$ cat src/rtl/table_arb_pkg.sv
// Shared types and helpers for the table access arbiter: pipeline entry
// format and the round-robin pick function.
package table_arb_pkg;

   localparam int MAX_REQ  = 8;
   localparam int PTR_BITS = 3;

   typedef struct packed {
      logic                vld;
      logic [PTR_BITS-1:0] id;
   } tbl_pipe_t;

   // One-hot pick of the first set bit in req at or above ptr, wrapping at n.
   function automatic logic [MAX_REQ-1:0] rr_pick(input logic [MAX_REQ-1:0] req,
                                                  input logic [PTR_BITS-1:0] ptr,
                                                  input int n);
      logic [MAX_REQ-1:0] g;
      logic [3:0]         idx;
      g = '0;
      for (int k = 0; k < MAX_REQ; k++) begin
         idx = {1'b0, ptr} + 4'(k);
         if (idx >= 4'(n)) idx = idx - 4'(n);
         if (k < n && g == '0 && req[idx[2:0]]) g[idx[2:0]] = 1'b1;
      end
      return g;
   endfunction

endpackage

$ cat src/rtl/table_arb_rr.sv
// Round-robin picker: eligible vector and pointer in, one-hot grant,
// encoded grant index and any-grant flag out.
module table_arb_rr
   import table_arb_pkg::*;
#(
   parameter int N_REQ = 4
) (
   input  logic [N_REQ-1:0]    eligible_i,
   input  logic [PTR_BITS-1:0] ptr_i,
   output logic [N_REQ-1:0]    grant_o,
   output logic [PTR_BITS-1:0] grant_idx_o,
   output logic                any_o
);

   logic [MAX_REQ-1:0] pick;

   always_comb begin
      pick        = rr_pick(MAX_REQ'(eligible_i), ptr_i, N_REQ);
      grant_o     = pick[N_REQ-1:0];
      any_o       = |pick;
      grant_idx_o = '0;
      for (int i = 0; i < N_REQ; i++) begin
         if (pick[i]) grant_idx_o = PTR_BITS'(i);
      end
   end

endmodule

$ cat src/rtl/table_access_arbiter.sv
// Shares one synchronous-read lookup table among N_REQ requesters with
// round-robin grant and per-requester response registers.
// Optional grant/stall statistics when TABLE_ARB_STATS_EN is defined.
module table_access_arbiter
   import table_arb_pkg::*;
#(
   parameter int N_REQ      = 4,
   parameter int ADDR_BITS  = 8,
   parameter int REAL_WIDTH = 18,
   parameter int SINT_BITS  = 8,
   parameter int UINT_BITS  = 8,
   parameter int TBL_LAT    = 1
) (
   input  logic                        clk,
   input  logic                        rst_n,
   input  logic [N_REQ-1:0]            req_valid,
   input  logic [N_REQ*ADDR_BITS-1:0]  req_addr,
   output logic [N_REQ-1:0]            req_ready,
   output logic [N_REQ-1:0]            resp_valid,
   input  logic [N_REQ-1:0]            resp_ready,
   output logic [N_REQ*REAL_WIDTH-1:0] resp_real,
   output logic [N_REQ*SINT_BITS-1:0]  resp_sint,
   output logic [N_REQ*UINT_BITS-1:0]  resp_uint,
   output logic [ADDR_BITS-1:0]        tbl_addr,
   output logic                        tbl_rd,
   input  logic [REAL_WIDTH-1:0]       tbl_real,
   input  logic [SINT_BITS-1:0]        tbl_sint,
   input  logic [UINT_BITS-1:0]        tbl_uint
`ifdef TABLE_ARB_STATS_EN
   ,
   output logic [N_REQ*16-1:0]         stat_grants,
   output logic [15:0]                 stat_stall
`endif
);

   // Stage 0 lines up with tbl_rd; the last stage lines up with valid table data.
   localparam int PIPE_DEPTH = TBL_LAT + 1;

   logic [PTR_BITS-1:0]         ptr_q, ptr_d;
   tbl_pipe_t                   pipe_q [PIPE_DEPTH];
   tbl_pipe_t                   cap;
   logic                        tbl_rd_q;
   logic [ADDR_BITS-1:0]        tbl_addr_q;
   logic [N_REQ-1:0]            resp_valid_q;
   logic [N_REQ*REAL_WIDTH-1:0] resp_real_q;
   logic [N_REQ*SINT_BITS-1:0]  resp_sint_q;
   logic [N_REQ*UINT_BITS-1:0]  resp_uint_q;

   logic [N_REQ-1:0]            busy, eligible, grant;
   logic [PTR_BITS-1:0]         grant_idx;
   logic                        grant_any;

   assign cap = pipe_q[PIPE_DEPTH-1];

   always_comb begin
      busy = resp_valid_q & ~resp_ready;
      for (int s = 0; s < PIPE_DEPTH; s++) begin
         for (int i = 0; i < N_REQ; i++) begin
            if (pipe_q[s].vld && pipe_q[s].id == PTR_BITS'(i)) busy[i] = 1'b1;
         end
      end
      // Gating with rst_n keeps req_ready low while reset is asserted.
      eligible = req_valid & ~busy & {N_REQ{rst_n}};
   end

   table_arb_rr #(.N_REQ(N_REQ)) u_rr (
      .eligible_i  (eligible),
      .ptr_i       (ptr_q),
      .grant_o     (grant),
      .grant_idx_o (grant_idx),
      .any_o       (grant_any)
   );

   always_comb begin
      ptr_d = ptr_q;
      if (grant_any) begin
         ptr_d = (grant_idx == PTR_BITS'(N_REQ-1)) ? '0 : grant_idx + 1'b1;
      end
   end

   always_ff @(posedge clk or negedge rst_n) begin
      if (!rst_n) begin
         ptr_q      <= '0;
         tbl_rd_q   <= 1'b0;
         tbl_addr_q <= '0;
         for (int s = 0; s < PIPE_DEPTH; s++) pipe_q[s] <= '0;
      end else begin
         ptr_q    <= ptr_d;
         tbl_rd_q <= grant_any;
         if (grant_any) tbl_addr_q <= req_addr[int'(grant_idx)*ADDR_BITS +: ADDR_BITS];
         pipe_q[0] <= '{vld: grant_any, id: grant_idx};
         for (int s = 1; s < PIPE_DEPTH; s++) pipe_q[s] <= pipe_q[s-1];
      end
   end

   // A capture for i takes priority over a consume of i on the same edge.
   always_ff @(posedge clk or negedge rst_n) begin
      if (!rst_n) begin
         resp_valid_q <= '0;
         resp_real_q  <= '0;
         resp_sint_q  <= '0;
         resp_uint_q  <= '0;
      end else begin
         for (int i = 0; i < N_REQ; i++) begin
            if (cap.vld && cap.id == PTR_BITS'(i)) begin
               resp_valid_q[i]                          <= 1'b1;
               resp_real_q[i*REAL_WIDTH +: REAL_WIDTH]  <= tbl_real;
               resp_sint_q[i*SINT_BITS +: SINT_BITS]    <= tbl_sint;
               resp_uint_q[i*UINT_BITS +: UINT_BITS]    <= tbl_uint;
            end else if (resp_valid_q[i] && resp_ready[i]) begin
               resp_valid_q[i] <= 1'b0;
            end
         end
      end
   end

   assign req_ready  = grant;
   assign resp_valid = resp_valid_q;
   assign resp_real  = resp_real_q;
   assign resp_sint  = resp_sint_q;
   assign resp_uint  = resp_uint_q;
   assign tbl_addr   = tbl_addr_q;
   assign tbl_rd     = tbl_rd_q;

`ifdef TABLE_ARB_STATS_EN
   logic [N_REQ*16-1:0] stat_grants_q;
   logic [15:0]         stat_stall_q;

   always_ff @(posedge clk or negedge rst_n) begin
      if (!rst_n) begin
         stat_grants_q <= '0;
         stat_stall_q  <= '0;
      end else begin
         for (int i = 0; i < N_REQ; i++) begin
            if (grant[i] && stat_grants_q[i*16 +: 16] != 16'hFFFF) begin
               stat_grants_q[i*16 +: 16] <= stat_grants_q[i*16 +: 16] + 16'd1;
            end
         end
         if (|req_valid && !grant_any && stat_stall_q != 16'hFFFF) begin
            stat_stall_q <= stat_stall_q + 16'd1;
         end
      end
   end

   assign stat_grants = stat_grants_q;
   assign stat_stall  = stat_stall_q;
`else
   // Statistics counters are not built in this configuration.
`endif

endmodule

$ cat config.mk
export PLATFORM = asap7
export DESIGN_NAME = table_access_arbiter
export DESIGN_NICKNAME = d
export VERILOG_FILES = /design/src/rtl/table_arb_pkg.sv /design/src/rtl/table_arb_rr.sv /design/src/rtl/table_access_arbiter.sv
export SDC_FILE = /design/constraint.sdc
export NUM_CORES = 1
export LEC_CHECK = 0
export ABC_AREA = 0
export BUFFER_PORTS_ARGS = -buffer_cell BUFx2_ASAP7_75t_R
export CELL_PAD_IN_SITES_DETAIL_PLACEMENT = 1
export CELL_PAD_IN_SITES_GLOBAL_PLACEMENT = 1
export CORE_MARGIN = 1.2
export CORE_UTILIZATION = 35
export CORNER = WC
export CTS_BUF_LIST = BUFx8_ASAP7_75t_R BUFx16f_ASAP7_75t_R
export CTS_CLUSTER_DIAMETER = 50
export DETAILED_ROUTE_END_ITERATION = 10
export GPL_ROUTABILITY_DRIVEN = 0
export PLACE_DENSITY = 0.72
export SETUP_SLACK_MARGIN = 5.0
export SLEW_MARGIN = 20
export SYNTH_ARGS = -nofsm -noshare
export SYNTH_HDL_FRONTEND = slang
export SYNTH_SLANG_ARGS = --single-unit
$ cat constraint.sdc
# times in ps, capacitances in fF
create_clock -name clk -period 840 [get_ports clk]
set_input_delay 84 -clock clk [delete_from_list [all_inputs] [get_ports clk]]
set_output_delay 84 -clock clk [all_outputs]
set_load 5 [all_outputs]
==> results of run 1 <==
[stage by stage]
| stage | utilization | hold WS [ps] | area (sq um) |
|---|---|---|---|
| 2_1_floorplan | - | 55.8 | 112 |
| 3_3_place_gp | 0.441 | 91.8 | 130 |
| 3_5_place_dp | 0.443 | 95.0 | 130 |
| 4_1_cts | 0.473 | 3.03 | 139 |
| 5_1_grt | 0.475 | 0.205 | 139 |
| 6_report | 0.475 | 4.18 | 139 |
[cells in the final DEF (no fill, tap or decap), types with 2 or more instances in the layout]
master / count
OR2x2: 9
AND3x1: 12
INVx1: 162
BUFx10: 2
TIEHIx1: 156
NAND2x1: 6
BUFx2: 239
BUFx12f: 2
OA21x2: 6
AO21x1: 134
NOR2x1: 3
INVx5: 2
NAND2x2: 2
AO211x2: 8
AO32x1: 4
INVx4: 4
BUFx6f: 2
CKINVDCx5p33: 4
OR3x1: 12
BUFx3: 2
OA22x2: 10
DFFASRHQNx1: 156
CKINVDCx6p67: 2
AND2x2: 138
INVx8: 2
OA31x2: 4
OA211x2: 9
BUFx16f: 16
[flip-flops by register name, summed over array words and instances (netlist names)]
| register | count |
|---|---|
| resp_valid | 4 |
| pipe_q | 2 |
| cap | 3 |
| resp_sint | 32 |
| resp_real | 72 |
| resp_uint | 32 |
| tbl_addr | 8 |
| tbl_rd | 1 |
| ptr_q | 2 |
[worst min path at each step]
stage           startpoint             to  slack [ps]  cells after the start
6_report       tbl_real[6]  resp_real[60]           4                      2
5_1_grt        tbl_real[6]  resp_real[60]         0.2                      2
4_1_cts        tbl_real[6]  resp_real[60]           3                      2
3_5_place_dp     pipe_q[4]         cap[0]          95                      1
3_3_place_gp     pipe_q[4]         cap[0]          92                      1
2_1_floorplan        rst_n         cap[0]          56                      0
[cell families after synthesis]
group                  Yosys count  synth area share
buffers and inverters          205             0.105
AOI/OAI and AO/OA              180             0.178
other                            1          0.000415
DFF                            156             0.561
and+or+nand+nor                185             0.156
[final cells by class]
type / instances / area [sq um] / area share
sequential: 156 / 59.1 / 0.424
multi-input combinational: 365 / 35.2 / 0.252
timing repair buffer: 248 / 18.9 / 0.136
inverter: 163 / 7.17 / 0.0514
tie: 156 / 6.82 / 0.0489
clock buffer: 17 / 5.31 / 0.0381
tap: 126 / 3.67 / 0.0263
clock inverter: 15 / 3.21 / 0.0230
[timing repair]
| action | in CTS | in global routing |
|---|---|---|
| endpoints found under the hold margin | 37 | 0 |
| gates resized for setup | 0 | 1 |
| hold buffers | 3 | 0 |
| endpoints found under the setup margin | 0 | 1 |
[metal layers]
metal  share of wire  vias to the layer above
M1                 -                     2844
M2              0.39                     4419
M3              0.47                      450
M4             0.090                      152
M5             0.054                        0
M6                 0                        0
M7                 0                        -
[worst reg2reg max path, delay by kind of cell, from the launching register on]
kind                   cells  stage delay (ps)
AO/OA/AOI/OAI              6              466
flip-flops                 1              121
buffers and inverters      2               83
[power by group]
group / internal [mW] / switching [mW] / total (mW)
logic: 0.211 / 0.323 / 0.534
registers: 0.287 / 0.0284 / 0.315
clock network: 0.117 / 0.0891 / 0.207
==> flow_summary.toml, run 1 <==
[final_layout]
drive_above_1_share = 0.419
area_growth_pct = 32.3
fin_cells = 1246
nNetsFinal = 1183
n_fill_cell = 1971
n_antenna_cell = 0

[drt]
wl_per_cell_um = 2.25
vias = 7865
dr_wl_m3_um = 1310
finalWirelength_um = 2800
drt-pass1-iter-count = 4
vias_per_cell = 6.31
drcViolationCount = 0
drt_iter0_markers = 126
drtAntennaViolNets = 0
wl_m4_um = 253
wl_m2_um = 1080

[timing]
fin_crit_sh = 0.935
min_period_ps = 786
rsz0062_at_grt = "false"
slew_headroom = 0.249
fin_setup_tns_ps = 0
drv_slew = 0
fmax_mhz = 1270
skew_ps = 8.52
setup_violations = 0
setup_slack_ps = 54.5
hold_violations = 0
worst_pin_slew_ps = 240

[clock_tree]
path_clk_slew_ps = 24
cts_tree = "done"
clock_latency_ps = 113
htreeDepth = 4
clockRootBuffer = "BUFx8"
cts_buffers = 17
cts_buffer_depth = 2
cts_setup_buffers = 0
clock-sinks = 156

[place]
dp_cells = 1209
place_worst_setup_slack_ps = 131
io_buffers = 228
hpwl_um = 2010

[synth]
ys.flop_type = "DFFASRHQNx1"
syn_avg_cell_area_sq_um = 0.145
synth.most_common_cell = "INVx1"
ys_top_cells_by_count = "162 x INVx1, 156 x DFFASRHQNx1, 138 x AND2x2"
ys_types = 28
synth_area_leaders = "DFFASRHQNx1 56%, AND2x2 11%, AO21x1 11%"
syn_inst = 727
ys_async_sr_fraction = 1.00
syn_area_sq_um = 105
synth_seq_area_share = 0.561
ys_warn_count = 1
yosys.area.top_type = "DFFASRHQNx1"
yosysTopAreaCellShare = 0.561
ys_ff_latch = 156

[outcome]
status = "finished, final reports clean"

[setup_path]
critPathMaxFanout = 18
cpMostUsedCell = "BUFx2"
endpoint_kind = "output pin"
critical_path.endpoint = "req_ready[1]"
arrival_ps = 702
rr_endpoint = "tbl_addr[4]"
slowest_stage = "DFFASRHQNx1"
cpLargestDelayFamily = "compound AO/OA/AOI/OAI gates"
crit_start = "cap[3]"
path_cells = "OR3x2, AND5x1, AO21x1, AO221x1, BUFx2, INVx1, BUFx2"
required_ps = 756
critPathKind = "flop to output pin"
critPathMaxStageDelay_ps = 121
r2r_slack_ps = 136
reg2reg_from = "cap[1]"
cp-start-kind = "flop"
path_depth = 7
crit_buf_inv = 3
worstRegToRegCells = 8

[floorplanning]
core_sq_um = 294
rows = 63
die_h_um = 19.8
die_w_um = 19.8
io-pin-count = 229
initial_core_util = 0.359
dieArea_sq_um = 390

[global_routing]
grt_pass1_wl_um = 4250
grt-ovfl-total = 0
grt.busiest_layer = "M2"
grt_max_degree = 47
track_usage = 0.0877
use_m4 = 0.0319
m3_usage = 0.175
use_m2 = 0.195
grt_pass1_vias = 7683

[power_and_ir_drop]
power.leakage_nw = 1390
powerDensity_nw_per_um2 = 7570
finalPower_mw = 1.06
vdd_drop_max_v = 0.00224

[run]
maxCapViolCount = 0

[hold_path]
min_path_type = "primary input to flop"
Note: power is estimated with default switching activity, not from simulation.
==> run 2, diff against run 1 <==
- CORE_ASPECT_RATIO: not set -> 0.5
==> flow_summary.toml, run 2 (synthesis results as in run 1) <==
[timing]
worst_pin_slew_ps = 243
fmax_mhz = 1270
rsz0062_at_grt = "false"
fin_setup_tns_ps = 0
skew_ps = 8.33
drv_slew = 0
fin_crit_sh = 0.936
whs_ps = 1.32
slew_headroom = 0.242
hold_violations = 0
setup_violations = 0
setup_slack_ps = 54.2
min_period_ps = 786

[clock_tree]
clock-sinks = 156
htreeDepth = 4
path_clk_slew_ps = 19
cts_setup_buffers = 0
clockRootBuffer = "BUFx8"
clock_latency_ps = 113
cts_tree = "done"
cts_buffers = 17
cts_buffer_depth = 2

[setup_path]
critPathMaxFanout = 19
endpoint_kind = "output pin"
arrival_ps = 702
rr_endpoint = "tbl_addr[1]"
reg2reg_from = "cap[1]"
required_ps = 756
r2r_slack_ps = 127
worstRegToRegCells = 7
cp-start-kind = "flop"
critPathKind = "flop to output pin"

[final_layout]
layout_commonest_cell = "BUFx2"
drive_above_1_share = 0.412
n_antenna_cell = 0
layout_common_cells = "234 x BUFx2, 164 x INVx1, 156 x DFFASRHQNx1, 156 x TIEHIx1, 138 x AND2x2"
area_growth_pct = 28.7
fin_cells = 1200
n_fill_cell = 1961
nNetsFinal = 1175
largest_reg_flops = 72
multi_input_area_sq_um = 35.2
seq_area_sq_um = 59.1

[place]
io_buffers = 228
place_worst_setup_slack_ps = 119
dp_cells = 1165
hpwl_um = 2070

[floorplanning]
dieArea_sq_um = 395
initial_core_util = 0.363
io-pin-count = 229
rows = 44
core_sq_um = 291
die_h_um = 14.7
die_w_um = 26.9

[drt]
drcViolationCount = 0
finalWirelength_um = 2860
vias = 7864
drt-pass1-iter-count = 4
drtAntennaViolNets = 0
vias_per_cell = 6.55
drt_iter0_markers = 170
wl_per_cell_um = 2.38

[hold_path]
min_path_type = "primary input to async pin"

[global_routing]
grt_pass1_wl_um = 4290
grt_pass1_vias = 7721
grt_max_degree = 61
grt-ovfl-total = 0
track_usage = 0.0881

[power_and_ir_drop]
finalPower_mw = 1.05
power.leakage_nw = 1360
vdd_drop_max_v = 0.00212
powerDensity_nw_per_um2 = 7760

[outcome]
status = "finished, final reports clean"

[run]
maxCapViolCount = 0
==> run 2: cell count changes in the layout (fill, tap and decap cells not counted), sizes merged <==
cell / change
BUF: -1
CKINVDC: -7
==> run 2: what timing repair did <==
item,4_1_cts,5_1_grt
hold buffers,1,0
endpoints found under the setup margin,0,0
hold endpoints to repair,50,0
resized for setup,0,0
==> run 2: worst max-delay path: stages (launching register included) <==
cell and delay [ps]:
DFFASRHQNx1 121, INVx1 59, OA31x2 74, AO21x1 79, AO221x1 153, INVx1 45, BUFx2 54
==> run 2: report_power, final <==
part           total [mW]  internal, mW  switching [mW]
sequential          0.316         0.287          0.0288
combinational       0.536         0.210           0.325
clock               0.201         0.130          0.0714
==> run 2: through the flow <==
stage           util  cell area, sq um
2_1_floorplan      -               112
3_3_place_gp   0.442               128
3_5_place_dp   0.442               128
4_1_cts        0.466               135
5_1_grt        0.467               136
6_report       0.467               136
==> run 2: worst max-delay path by stage <==
| stage | endpoint | slack, ps | from | cells past startpoint |
|---|---|---|---|---|
| 4_1_cts | req_ready[1] | 54 | cap[1] | 6 |
| 3_3_place_gp | tbl_addr[1] | 136 | rst_n | 9 |
| 6_report | req_ready[1] | 54 | cap[1] | 6 |
| 3_5_place_dp | tbl_addr[2] | 119 | rst_n | 9 |
| 5_1_grt | req_ready[1] | 22 | cap[1] | 6 |
| 2_1_floorplan | tbl_addr[0] | 247 | cap[1] | 9 |
==> run 2: final cells by class <==
cell class                 count  area share
tap                           88      0.0189
tie                          156      0.0503
clock buffer                  24      0.0481
multi-input combinational    365       0.259
sequential                   156       0.436
clock inverter                 8     0.00344
timing repair buffer         240       0.131
inverter                     163      0.0528
==> run 2: routing by layer <==
layer | share of wire | up-vias | GRT usage | wire, um
M2 | 0.35 | 4364 | 0.172 | 1010
M4 | 0.066 | 218 | 0.0281 | 189
M6 | 0 | 0 | 0 | 0
M3 | 0.51 | 454 | 0.193 | 1470
M7 | 0 | - | 0 | 0
M5 | 0.065 | 0 | 0.0347 | 185
M1 | - | 2828 | - | -
==> run 3, diff against run 2 <==
- clock period: 840 -> 925 ps (I/O delays scaled with it)
==> flow_summary.toml, run 3 (synthesis results as in run 1) <==
[power_and_ir_drop]
power.leakage_nw = 1370
finalPower_uw = 950
vdd_drop_max_v = 0.00157
combPwrFrac = 0.516
power_switching_uw = 387
pwr-share-seq = 0.303
power.internal_uw = 561
p_sw_frac = 0.408
clockPowerShare = 0.181
powerDensity_nw_per_um2 = 6970

[global_routing]
grt-ovfl-total = 0
grt_max_degree = 75
grt_pass1_vias = 7819
track_usage = 0.0883
grt_pass1_wl_um = 4300

[place]
hpwl_um = 2060
dpl_cell_area_sq_um = 128
io_buffers = 228

[setup_path]
reg2reg_from = "cap[1]"
critPathKind = "flop to output pin"
r2r_slack_ps = 212
worstRegToRegCells = 7
cpLargestDelayFamily = "compound AO/OA/AOI/OAI gates"
rr_endpoint = "tbl_addr[4]"
path_cells = "INVx1, OA31x2, AO21x1, AO221x1, INVx1, BUFx2"
cpMostUsedCell = "INVx1"
crit_buf_inv = 3
endpoint_kind = "output pin"
path_depth = 6
critPathMaxFanout = 19
slowest_stage = "AO221x1"
cp-start-kind = "flop"
critPathMaxStageDelay_ps = 150
arrival_ps = 707
required_ps = 833

[final_layout]
area_growth_pct = 29.2
layout_commonest_cell = "BUFx2"
n_antenna_cell = 0
drive_above_1_share = 0.413
nNetsFinal = 1179
fin_area_sq_um = 136
largest_reg_flops = 72
layout_common_cells = "236 x BUFx2, 164 x INVx1, 156 x DFFASRHQNx1, 156 x TIEHIx1, 138 x AND2x2"

[clock_tree]
cts_buffer_depth = 2
clock-sinks = 156
cts_buffers = 17
clockRootBuffer = "BUFx8"
clock_latency_ps = 114
htreeDepth = 4
cts_tree = "done"
path_clk_slew_ps = 19

[drt]
drcViolationCount = 0
drtAntennaViolNets = 0
vias = 7882
drt-pass1-iter-count = 4
vias_per_cell = 6.56
wl_per_cell_um = 2.38
drt_iter0_markers = 216
finalWirelength_um = 2860

[run]
maxCapViolCount = 0

[timing]
hold_violations = 0
rsz0062_at_grt = "false"
setup_violations = 0
slew_headroom = 0.245
min_period_ps = 799
drv_slew = 0
worst_pin_slew_ps = 242
fmax_mhz = 1250
skew_ps = 8.26
fin_setup_tns_ps = 0
fin_crit_sh = 0.864

[floorplanning]
die_w_um = 26.9
rows = 44
die_h_um = 14.7
core_sq_um = 291
dieArea_sq_um = 395
io-pin-count = 229
initial_core_util = 0.363

[outcome]
status = "finished, final reports clean"

[hold_path]
min_path_type = "primary input to async pin"
## run 3: worst max path at each step
stage	slack, ps	from	endpoint
2_1_floorplan	332	cap[1]	tbl_addr[0]
3_3_place_gp	216	rst_n	tbl_addr[0]
3_5_place_dp	191	rst_n	tbl_addr[4]
4_1_cts	123	cap[1]	req_ready[1]
5_1_grt	91	cap[1]	req_ready[1]
6_report	126	cap[1]	req_ready[1]
## run 3: area by class of cell
class / instances / area, sq um
inverters: 163 / 7.17
fillers: 1938 / 154
multi-input cells: 365 / 35.2
flip-flops and latches: 156 / 59.1
tie cells: 156 / 6.82
clock inverters: 10 / 0.612
clock buffers: 20 / 5.83
repair buffers: 244 / 18.9
well taps: 88 / 2.57
## run 3: through the flow
| stage | cells | utilization | hold WS [ps] | setup WS (ps) |
|---|---|---|---|---|
| 2_1_floorplan | 882 | - | 64.3 | 332 |
| 3_3_place_gp | 1165 | 0.441 | 92.9 | 216 |
| 3_5_place_dp | 1165 | 0.441 | 93.9 | 191 |
| 4_1_cts | 1196 | 0.464 | 11.3 | 123 |
| 5_1_grt | 1202 | 0.469 | 3.72 | 90.7 |
| 6_report | 1202 | 0.469 | 2.33 | 126 |
## run 3: what timing repair did
item | in CTS | in global routing
setup endpoints to repair | 0 | 0
resized for setup | 0 | 0
setup buffers | 0 | 0
hold endpoints to repair | 49 | 0
hold buffers | 1 | 0
## run 3: worst register-to-register path: stages (launching register included)
cell         delay [ps]
DFFASRHQNx1         120
INVx1                62
OA31x2               78
AO21x1               81
AO221x1             151
NAND2x2              98
OA22x2               61
OA211x2              50
## run 3: routing by layer
layer  vias to the layer above  wire (um)  GRT usage
M7                           -          0          0
M6                           0          0          0
M1                        2834          -          -
M2                        4390       1060      0.178
M3                         442       1440      0.187
M5                           0        194     0.0386
M4                         216        173     0.0270
## run 3: power by group through the flow
stage / sequential, mW / combinational [mW] / clock, mW
4_1_cts: 0.288 / 0.492 / 0.174
5_1_grt: 0.291 / 0.514 / 0.180
6_report: 0.287 / 0.490 / 0.172
2_1_floorplan: 0.285 / 0.387 / 0
3_5_place_dp: 0.291 / 0.489 / 0
3_3_place_gp: 0.290 / 0.486 / 0
